## config.mk

```make
export PLATFORM = ihp-sg13g2
export DESIGN_NAME = controle_irrigacao
export DESIGN_NICKNAME = d
export VERILOG_FILES = /design/src/rtl/irrigacao_pkg.sv /design/src/rtl/contador_regressivo_bcd.sv /design/src/rtl/controle_irrigacao.sv
export SDC_FILE = /design/constraint.sdc
export NUM_CORES = 1
export LEC_CHECK = 0
export BUFFER_PORTS_ARGS = -buffer_cell sg13g2_buf_2
export CAP_MARGIN = 25
export CORE_MARGIN = 20
export CORE_UTILIZATION = 42
export CTS_BUF_LIST = sg13g2_buf_4 sg13g2_buf_8 sg13g2_buf_16
export CTS_CLUSTER_DIAMETER = 60
export DETAILED_ROUTE_END_ITERATION = 10
export PLACE_DENSITY = 0.77
export SLEW_MARGIN = 20
export SYNTH_ARGS = -nofsm -noshare
export SYNTH_HDL_FRONTEND = slang
export SYNTH_SLANG_ARGS = --single-unit
```

## constraint.sdc

```tcl
create_clock -name clock -period 1.3 [get_ports clock]
set_clock_uncertainty 0.1 [all_clocks]
set_input_delay 0.325 -clock clock [delete_from_list [all_inputs] [get_ports clock]]
set_output_delay 0.325 -clock clock [all_outputs]
set_load 0.01 [all_outputs]
```

## src/rtl/irrigacao_pkg.sv

```systemverilog
// ============================================================================
// Module      : irrigacao_pkg
// Description : Shared types and constants for the irrigation controller:
//               controller state encoding, water-level thermometer codes,
//               a level-validity check and a minutes-to-BCD helper.
// Revision    : 1.0 - initial release
// ============================================================================
`default_nettype none

package irrigacao_pkg;

    typedef enum logic [2:0] {
        OCIOSO      = 3'd0,
        ASPERSAO    = 3'd1,
        GOTEJAMENTO = 3'd2,
        ENCHENDO    = 3'd3,
        ERRO        = 3'd4
    } estado_t;

    // Water-level sensor thermometer codes
    localparam logic [2:0] NIVEL_VAZIO = 3'b000;
    localparam logic [2:0] NIVEL_BAIXO = 3'b001;
    localparam logic [2:0] NIVEL_MEDIO = 3'b011;
    localparam logic [2:0] NIVEL_CHEIO = 3'b111;

    // Only the four thermometer patterns are legal; anything else means a
    // broken sensor string.
    function automatic logic nivel_valido(input logic [2:0] nivel);
        return (nivel == NIVEL_VAZIO) || (nivel == NIVEL_BAIXO) ||
               (nivel == NIVEL_MEDIO) || (nivel == NIVEL_CHEIO);
    endfunction

    // Converts a 0..59 minute count to {tens, units} BCD.
    function automatic logic [7:0] minutos_para_bcd(input logic [5:0] minutos);
        logic [3:0] dezena;
        logic [3:0] unidade;
        dezena  = 4'(minutos / 6'd10);
        unidade = 4'(minutos % 6'd10);
        return {dezena, unidade};
    endfunction

endpackage : irrigacao_pkg

`default_nettype wire

```

## src/rtl/contador_regressivo_bcd.sv

```systemverilog
// ============================================================================
// Module      : contador_regressivo_bcd
// Description : mm:ss BCD down counter. Loads carga_min:00, decrements by one
//               second per tick and saturates at 00:00.
//               Priority: reset > clear > load > tick.
// Ports       : clock, reset       - clock / synchronous active-high reset
//               load, carga_min    - load carga_min:00 (binary minutes 1..59)
//               clear              - force 00:00
//               tick               - decrement one second
//               dez_min..uni_seg   - BCD digits
//               zero_proximo       - count is exactly 00:01
// Revision    : 1.0 - initial release
// ============================================================================
`default_nettype none

module contador_regressivo_bcd
    import irrigacao_pkg::*;
(
    input  logic       clock,
    input  logic       reset,
    input  logic       load,
    input  logic [5:0] carga_min,
    input  logic       clear,
    input  logic       tick,
    output logic [3:0] dez_min,
    output logic [3:0] uni_min,
    output logic [3:0] dez_seg,
    output logic [3:0] uni_seg,
    output logic       zero_proximo
);

    logic       em_zero;
    logic [7:0] carga_bcd;

    assign carga_bcd    = minutos_para_bcd(carga_min);
    assign em_zero      = (dez_min == 4'd0) && (uni_min == 4'd0) &&
                          (dez_seg == 4'd0) && (uni_seg == 4'd0);
    assign zero_proximo = (dez_min == 4'd0) && (uni_min == 4'd0) &&
                          (dez_seg == 4'd0) && (uni_seg == 4'd1);

    always_ff @(posedge clock) begin
        if (reset || clear) begin
            dez_min <= 4'd0;
            uni_min <= 4'd0;
            dez_seg <= 4'd0;
            uni_seg <= 4'd0;
        end else if (load) begin
            dez_min <= carga_bcd[7:4];
            uni_min <= carga_bcd[3:0];
            dez_seg <= 4'd0;
            uni_seg <= 4'd0;
        end else if (tick && !em_zero) begin
            // Borrow ripples seconds-units -> seconds-tens -> minutes-units
            // -> minutes-tens; the em_zero guard keeps dez_min from wrapping.
            if (uni_seg != 4'd0) begin
                uni_seg <= uni_seg - 4'd1;
            end else begin
                uni_seg <= 4'd9;
                if (dez_seg != 4'd0) begin
                    dez_seg <= dez_seg - 4'd1;
                end else begin
                    dez_seg <= 4'd5;
                    if (uni_min != 4'd0) begin
                        uni_min <= uni_min - 4'd1;
                    end else begin
                        uni_min <= 4'd9;
                        dez_min <= dez_min - 4'd1;
                    end
                end
            end
        end
    end

endmodule : contador_regressivo_bcd

`default_nettype wire

```

## src/rtl/controle_irrigacao.sv

```systemverilog
// ============================================================================
// Module      : controle_irrigacao
// Description : Irrigation controller FSM. Synchronises the humidity,
//               temperature and water-level sensors, chooses between
//               sprinkler, drip, tank filling and error, drives the valves
//               and alarm, and exposes the remaining irrigation time as
//               four BCD digits (mm:ss).
// Ports       : clock, reset          - clock / synchronous active-high reset
//               umSegundo             - 1-cycle pulse once per second
//               umidadeAr/Solo        - humidity sensors (async)
//               temperatura           - high-temperature sensor (async)
//               nivelDagua[2:0]       - thermometer-coded level (async)
//               valvulaEntrada, aspersor, gotejamento, alarme - registered
//               dezenaMinuto..unidadeSegundos - remaining time, BCD
// Config      : IRRIGACAO_ALARME_PISCA_EN - when defined, alarme toggles on
//               every umSegundo while in ERRO (starting at 1); otherwise it
//               is held at 1 for the whole of ERRO.
// Revision    : 1.0 - initial release
// ============================================================================
`default_nettype none

module controle_irrigacao
    import irrigacao_pkg::*;
#(
    parameter int TEMPO_ASPERSAO_MIN    = 15,
    parameter int TEMPO_GOTEJAMENTO_MIN = 30,
    parameter int ERRO_TICKS            = 3
) (
    input  logic       clock,
    input  logic       reset,
    input  logic       umSegundo,
    input  logic       umidadeAr,
    input  logic       umidadeSolo,
    input  logic       temperatura,
    input  logic [2:0] nivelDagua,
    output logic       valvulaEntrada,
    output logic       aspersor,
    output logic       gotejamento,
    output logic       alarme,
    output logic [3:0] dezenaMinuto,
    output logic [3:0] unidadeMinuto,
    output logic [3:0] dezenaSegundos,
    output logic [3:0] unidadeSegundos
);

    localparam logic [5:0] CARGA_ASPERSAO    = 6'(TEMPO_ASPERSAO_MIN);
    localparam logic [5:0] CARGA_GOTEJAMENTO = 6'(TEMPO_GOTEJAMENTO_MIN);
    localparam logic [3:0] ERRO_ULTIMO       = 4'(ERRO_TICKS - 1);

    // ------------------------------------------------------------------
    // Two-flop synchroniser: {umidadeAr, umidadeSolo, temperatura, nivel}
    // ------------------------------------------------------------------
    logic [5:0] sync_meta;
    logic [5:0] sync_est;

    always_ff @(posedge clock) begin
        if (reset) begin
            sync_meta <= 6'd0;
            sync_est  <= 6'd0;
        end else begin
            sync_meta <= {umidadeAr, umidadeSolo, temperatura, nivelDagua};
            sync_est  <= sync_meta;
        end
    end

    logic       ar_s;
    logic       solo_s;
    logic       temp_s;
    logic [2:0] nivel_s;
    logic       nivel_ok;

    assign ar_s     = sync_est[5];
    assign solo_s   = sync_est[4];
    assign temp_s   = sync_est[3];
    assign nivel_s  = sync_est[2:0];
    assign nivel_ok = nivel_valido(nivel_s);

    // ------------------------------------------------------------------
    // State machine
    // ------------------------------------------------------------------
    estado_t    estado;
    estado_t    estado_prox;
    logic [3:0] erro_cnt;
    logic       cnt_load;
    logic [5:0] cnt_carga;
    logic       cnt_clear;
    logic       cnt_tick;
    logic       zero_proximo;

    always_ff @(posedge clock) begin
        if (reset) begin
            estado <= OCIOSO;
        end else begin
            estado <= estado_prox;
        end
    end

    always_comb begin
        estado_prox = estado;
        cnt_load    = 1'b0;
        cnt_carga   = CARGA_ASPERSAO;
        cnt_tick    = 1'b0;

        unique case (estado)
            OCIOSO: begin
                if (!nivel_ok) begin
                    estado_prox = ERRO;
                end else if (nivel_s == NIVEL_VAZIO) begin
                    estado_prox = ENCHENDO;
                end else if (!solo_s) begin
                    cnt_load = 1'b1;
                    // Sprinkling needs at least a medium tank and hot or dry air
                    if (((nivel_s == NIVEL_MEDIO) || (nivel_s == NIVEL_CHEIO)) &&
                        (temp_s || !ar_s)) begin
                        estado_prox = ASPERSAO;
                        cnt_carga   = CARGA_ASPERSAO;
                    end else begin
                        estado_prox = GOTEJAMENTO;
                        cnt_carga   = CARGA_GOTEJAMENTO;
                    end
                end
            end

            ASPERSAO, GOTEJAMENTO: begin
                // Aborts are checked first so a coincident umSegundo is
                // ignored and never decrements the display.
                if (!nivel_ok) begin
                    estado_prox = ERRO;
                end else if (nivel_s == NIVEL_VAZIO) begin
                    estado_prox = ENCHENDO;
                end else if (solo_s) begin
                    estado_prox = OCIOSO;
                end else begin
                    cnt_tick = umSegundo;
                    if (umSegundo && zero_proximo) begin
                        estado_prox = OCIOSO;
                    end
                end
            end

            ENCHENDO: begin
                if (!nivel_ok) begin
                    estado_prox = ERRO;
                end else if (nivel_s == NIVEL_CHEIO) begin
                    estado_prox = OCIOSO;
                end
            end

            ERRO: begin
                if (nivel_ok && umSegundo && (erro_cnt == ERRO_ULTIMO)) begin
                    estado_prox = OCIOSO;
                end
            end

            default: estado_prox = OCIOSO;
        endcase
    end

    // Display is held at 00:00 whenever the next state is not irrigating;
    // this also produces 00:00 on the final countdown edge.
    assign cnt_clear = !((estado_prox == ASPERSAO) || (estado_prox == GOTEJAMENTO));

    // ERRO recovery counter: consecutive valid-level seconds
    always_ff @(posedge clock) begin
        if (reset) begin
            erro_cnt <= 4'd0;
        end else if ((estado != ERRO) || (estado_prox != ERRO) || !nivel_ok) begin
            erro_cnt <= 4'd0;
        end else if (umSegundo) begin
            erro_cnt <= erro_cnt + 4'd1;
        end
    end

    // ------------------------------------------------------------------
    // Registered outputs, decoded from the next state so they change on
    // the same edge as the state register.
    // ------------------------------------------------------------------
    always_ff @(posedge clock) begin
        if (reset) begin
            valvulaEntrada <= 1'b0;
            aspersor       <= 1'b0;
            gotejamento    <= 1'b0;
            alarme         <= 1'b0;
        end else begin
            valvulaEntrada <= (estado_prox == ENCHENDO);
            aspersor       <= (estado_prox == ASPERSAO);
            gotejamento    <= (estado_prox == GOTEJAMENTO);
`ifdef IRRIGACAO_ALARME_PISCA_EN
            if (estado_prox != ERRO) begin
                alarme <= 1'b0;
            end else if (estado != ERRO) begin
                alarme <= 1'b1;
            end else if (umSegundo) begin
                alarme <= ~alarme;
            end
`else
            alarme <= (estado_prox == ERRO);
`endif
        end
    end

    contador_regressivo_bcd u_contador (
        .clock        (clock),
        .reset        (reset),
        .load         (cnt_load),
        .carga_min    (cnt_carga),
        .clear        (cnt_clear),
        .tick         (cnt_tick),
        .dez_min      (dezenaMinuto),
        .uni_min      (unidadeMinuto),
        .dez_seg      (dezenaSegundos),
        .uni_seg      (unidadeSegundos),
        .zero_proximo (zero_proximo)
    );

endmodule : controle_irrigacao

`default_nettype wire

```

==> results of run 1 <==
==> cell families after synthesis <==
logic type             Yosys count  share of synthesized area
AND/OR/NAND/NOR                107                      0.317
flip-flops                      38                      0.503
multiplexers                     5                     0.0250
XOR/XNOR                         9                     0.0353
AO/OA/AOI/OAI                   26                     0.0740
other                            1                    0.00196
buffers and inverters           11                     0.0446
==> sequential cells by signal, indices dropped and copies added (netlist names) <==
signal / flops
erro_cnt: 4
valvulaEntrada: 1
sync_meta: 6
u_contador.uni_min: 4
sync_est: 6
gotejamento: 1
u_contador.dez_min: 4
alarme: 1
estado: 2
u_contador.uni_seg: 4
u_contador.dez_seg: 4
aspersor: 1
==> timing repair <==
action,4_1_cts,5_1_grt
pin swaps,14,16
setup buffers,9,8
setup endpoints to repair,20,21
gates cloned,0,0
hold buffers,0,0
gates resized for setup,10,14
==> layout make-up <==
type                    count  area [um2]  share of cell area
repair buffers            107         927               0.183
inverters                   3        16.3             0.00323
flip-flops and latches     38        1880               0.372
multi-input cells         147        1790               0.353
clock inverters             7        38.1             0.00754
tie cells                  38         276              0.0546
clock buffers               9         131              0.0258
==> path summary, 6_finish.rpt <==
path | to | slack, ps | cells past startpoint
worst min register to register | sync_est[0] | 160 | 1
worst max-delay path | u_contador.dez_seg[1] | -150 | 8
worst max register to register | u_contador.dez_seg[1] | -150 | 8
worst min-delay path | sync_meta[0] | 140 | 2
==> layout by cell type (no fill, tap or decap), types with 7 or more instances in the layout <==
cell and instances:
nor2b_1 18, dfrbpq_1 27, inv_1 10, buf_2 40, buf_1 60, buf_4 13
o21ai_1 7, dfrbpq_2 11, nor4_2 15, tiehi 38, nor2_1 13, nand2b_1 10
nor3_2 10, nand2_1 7
==> synthesized netlist by cell type (all sizes together) (3+ instances only) <==
cell / count
dfrbpq: 38
nor2b: 18
nor4: 18
nor2: 13
nor3: 12
a21oi: 10
nand2b: 10
nand2: 8
buf: 7
o21ai: 7
nand3: 6
nand4: 6
mux2: 5
xnor2: 5
a21o: 4
a221oi: 4
and3: 4
or2: 4
xor2: 4
inv: 3
or3: 3
==> critical path, delay by kind of cell (launching register included) <==
| family | cells | cell delay [ps] |
|---|---|---|
| simple gates | 4 | 450 |
| compound gates | 1 | 150 |
| flops | 1 | 200 |
| buf+inv | 2 | 230 |
| mux | 1 | 190 |
==> per-stage QoR <==
step	setup TNS, ps	hold slack (ps)	area (um2)	power (mW)	utilization
floorplan	-1360	146	4000	1.98	-
global placement	-1530	147	4680	2.08	0.551
detailed placement	-2050	148	4680	2.10	0.551
CTS	-1620	133	4970	2.67	0.585
global route	-3140	116	5050	2.79	0.595
finish	-1720	140	5050	2.68	0.595
==> where the power goes <==
| part | switching [mW] | total (mW) | internal, mW |
|---|---|---|---|
| clock | 0.280 | 0.550 | 0.270 |
| combinational | 0.230 | 0.460 | 0.231 |
| sequential | 0.0221 | 1.67 | 1.64 |
==> routing by layer <==
layer | wire length, um | part of all wire | GRT usage
Metal5 | 26 | 0.0038 | 0
Metal4 | 192 | 0.028 | 0
Metal3 | 2720 | 0.40 | 0.0821
Metal2 | 3890 | 0.57 | 0.139
==> out/qor.txt, run 1 <==
Total CTS buffers: 9
Share of cells above drive strength 1: 0.289
Mapped Cells: 197
Peak supply drop: 3.86 mV
Hold Violations, Final: 0
I/O Buffers: 28
CTS tree: done
Hold WC Path Type: input port to flip-flop
# rows: 24
Fmax: 688 MHz
CP Data Arrival Time: 1440 ps
RSZ-0062 raised after global routing: yes
Final worst path period share: 1.12
Final Setup Violations: 16
Final Max Slew Viols: 0
Die Span Y: 134 um
Clock Path Buffers: 2
Mapped Avg Cell Area: 18.8 um2
Initial core utilization: 0.436
Worst EP required: 1290 ps
Htree depth: 3
Most common cell on crit path: buf_2
Vias in the first global route: 1746
Critical path, cell by cell: or2_2 > a221oi_1 > buf_2 > buf_2 > nand4_1 > nor2_1 > mux2_1 > nor4_2
Prevailing post-synth register cell: dfrbpq_1
DIE WIDTH: 134 um
Pleak: 243 nW
CP Capture Type: flip-flop
Worst-Skew Late Latency: 230 ps
Crit Path Max Fanout: 6
FF+latch count, synth: 38
Largest net degree at the start of global routing: 9
Initial antenna violation count: 0
Yosys warns: 1
Fin cells: 349
DR iter-0 viols: 88
Slew headroom: 0.895
Final Wtd Congestion: 0.493
Slew of the pin with the lowest slew margin: 263 ps
Clk slew on worst S/H paths: 40 ps
Crit Path Category: flip-flop to flip-flop
Slack of the critical path: -154 ps
Die area: 0.0179 mm2
Synth Cell Area: 0.00370 mm2
Status: finished, violations left
Grt total ovfl: 0
Synthesis-to-finish area growth: 36.5%
Synth area leader: dfrbpq_1
CP max stage delay: 200 ps
Post-DP HPWL: 5.16 mm
First drt pass iteration count: 4
Pins over their fanout limit: 0
Pre-CTS setup slack: -162 ps
Wire per inst: 19.6 um
Worst setup path start: sync_est[1]
Share of the synthesized area in the top cell type: 0.503
Failing checks: setup timing
Fillers: 445
Max-cap violations: 0
Vias per std cell: 5.05
N_taps: 0
Final nets: 353
I/O Pins: 29
Startpoint types: flip-flop
Hold_sp: nivelDagua[0]
Final Critical Period: 1450 ps
Final wirelength: 6.83 mm
Placed cells: 322
Top post-synthesis cells by area: dfrbpq_1 50%, nor4_2 5.9%, nor2b_1 4.4%
Global Route Usage Sum: 0.0534
Worst R2R Start: sync_est[1]
Clock sinks: 38
Core footprint: 0.00849 mm2
Antenna diode count: 0
Pwr dens: 529 mW/mm2
Number of remaining DRC errors: 0
Via Count: 1763
First-pass GRT wire length: 10.5 mm
Clock Tree Root: buf_4
Crit-path slowest cell: dfrbpq_2
Seq/Total Area, Yosys: 0.503
DRT antenna net count: 0
Synth cell types: 35
(Power assumes the default switching activity.)
==> run 2: changes to the inputs <==
--- a/config.mk
+++ b/config.mk
@@ -11,8 +11,9 @@
 export CORE_UTILIZATION = 42
 export CTS_BUF_LIST = sg13g2_buf_4 sg13g2_buf_8 sg13g2_buf_16
 export CTS_CLUSTER_DIAMETER = 60
+export CTS_CLUSTER_SIZE = 5
 export DETAILED_ROUTE_END_ITERATION = 10
-export PLACE_DENSITY = 0.77
+export PLACE_DENSITY = 0.74
 export SLEW_MARGIN = 20
 export SYNTH_ARGS = -nofsm -noshare
 export SYNTH_HDL_FRONTEND = slang
==> constraint.sdc (replaced) <==
create_clock -name clock -period 1.7 [get_ports clock]
set_clock_uncertainty 0.1 [all_clocks]
set_input_delay 0.425 -clock clock [delete_from_list [all_inputs] [get_ports clock]]
set_output_delay 0.425 -clock clock [all_outputs]
set_load 0.01 [all_outputs]
==> out/qor.txt, run 2 (synthesis gave the netlist of run 1 again) <==
Status: finished, final reports clean
CP Data Arrival Time: 1550 ps
Worst Reg2Reg Path Length in Cells: 7
Final Wtd Congestion: 0.480
First drt pass iteration count: 4
Worst R2R Start: sync_est[1]
Max-cap violations: 0
Vias in the first global route: 1609
First-pass GRT wire length: 9.43 mm
Core footprint: 0.00849 mm2
Final Util: 0.527
Peak supply drop: 3.62 mV
Final Instance Area: 0.00448 mm2
Pins over their fanout limit: 0
DIE WIDTH: 134 um
Htree depth: 3
Die area: 0.0179 mm2
Via Count: 1655
Global Route Usage Sum: 0.0485
Final nets: 306
Final Max Slew Viols: 0
Startpoint types: flip-flop
Pwr dens: 430 mW/mm2
Critical path, cell by cell: nand2_2 > or3_1 > a221oi_1 > a221oi_1 > mux2_2 > buf_8 > nor4_1
Reg2Reg Setup Slack: 120 ps
Clock Tree Root: buf_4
Family with the most delay on the worst path: simple AND/OR/NAND/NOR gates
# rows: 24
Area post-placement: 0.00427 mm2
Largest net degree at the start of global routing: 9
RR Endpoint: u_contador.dez_seg[1]
Final worst path period share: 0.927
N_taps: 0
Wire per inst: 20.2 um
Slew of the pin with the lowest slew margin: 274 ps
Grt total ovfl: 0
CP Capture Type: flip-flop
Top flop regs: sync_est: 6 flops, sync_meta: 6 flops
Die Span Y: 134 um
Fillers: 475
Clock sinks: 38
Pleak: 272 nW
Setup_tns: 0 ps
Hold path cells: 1
Fmax: 634 MHz
I/O Pins: 29
Placed cells: 279
Initial core utilization: 0.436
Hold Violations, Final: 0
Hold_sp: sync_meta[1]
Most common cell on crit path: a221oi_1
Crit Path Max Fanout: 8
Slew headroom: 0.891
Worst EP required: 1680 ps
Hold WC Path Type: flip-flop to flip-flop
Fin cells: 297
Crit Path Category: flip-flop to flip-flop
Crit-path slowest cell: dfrbpq_1
Initial antenna violation count: 0
DRT antenna net count: 0
Worst-Skew Late Latency: 220 ps
CP max stage delay: 250 ps
Vias per std cell: 5.57
Post-DP HPWL: 4.49 mm
Synthesis-to-finish area growth: 20.9%
Clock Path Buffers: 2
CP Buf/Inv Count: 1
Share of cells above drive strength 1: 0.199
Final Setup Violations: 0
Antenna diode count: 0
Hold worst-path end: sync_est[1]
CTS tree: done
Final Critical Period: 1580 ps
Total CTS buffers: 9
Final wirelength: 6.01 mm
Most frequent cells in the layout: 38 x dfrbpq_1, 38 x tiehi, 30 x buf_1
Number of remaining DRC errors: 0
Clk slew on worst S/H paths: 40 ps
I/O Buffers: 28
DR iter-0 viols: 130
run 2: timing repair:
action                                  CTS  global route
hold buffers                              0             0
hold endpoints to repair                  0             0
gates resized for setup                   0             2
endpoints found under the setup margin    0             9
setup buffers                             0             7
run 2: through the flow:
stage	total power [mW]	setup slack (ps)	hold WS, ps
after detailed placement	1.53	70.5	148
after floorplan	1.51	218	146
after global placement	1.53	132	148
final	1.92	124	159
after CTS	1.92	60.6	160
after global routing	2.00	-5.86	169
run 2: worst max path at each step:
stage / start / endpoint / cells after the start
finish: sync_est[1] / u_contador.dez_seg[1] / 7
global route: sync_est[1] / u_contador.dez_seg[1] / 7
CTS: sync_est[1] / u_contador.dez_min[2] / 8
detailed placement: umSegundo / u_contador.dez_min[2] / 8
global placement: umSegundo / u_contador.dez_min[2] / 8
floorplan: u_contador.uni_min[0] / u_contador.dez_min[3] / 8
run 2: final cells by class:
cell class	instances	area (um2)	share of cell area
flip-flops and latches	38	1860	0.416
multi-input cells	147	1680	0.375
repair buffers	60	504	0.113
tie cells	38	276	0.0616
clock buffers	9	131	0.0292
inverters	3	16.3	0.00365
clock inverters	2	10.9	0.00243
run 2: layer usage:
layer | routed length (um) | global-route usage | vias to the layer above
Metal4 | 271 | 0 | 0
Metal2 | 3450 | 0.135 | 702
Metal1 | - | - | 900
Metal5 | 0 | 0 | -
Metal3 | 2290 | 0.0675 | 53
run 2: report_power, final:
group	internal, mW	total [mW]	switching [mW]
Combinational	0.118	0.265	0.147
Clock	0.197	0.386	0.189
Sequential	1.25	1.27	0.0197
Total	1.57	1.92	0.356
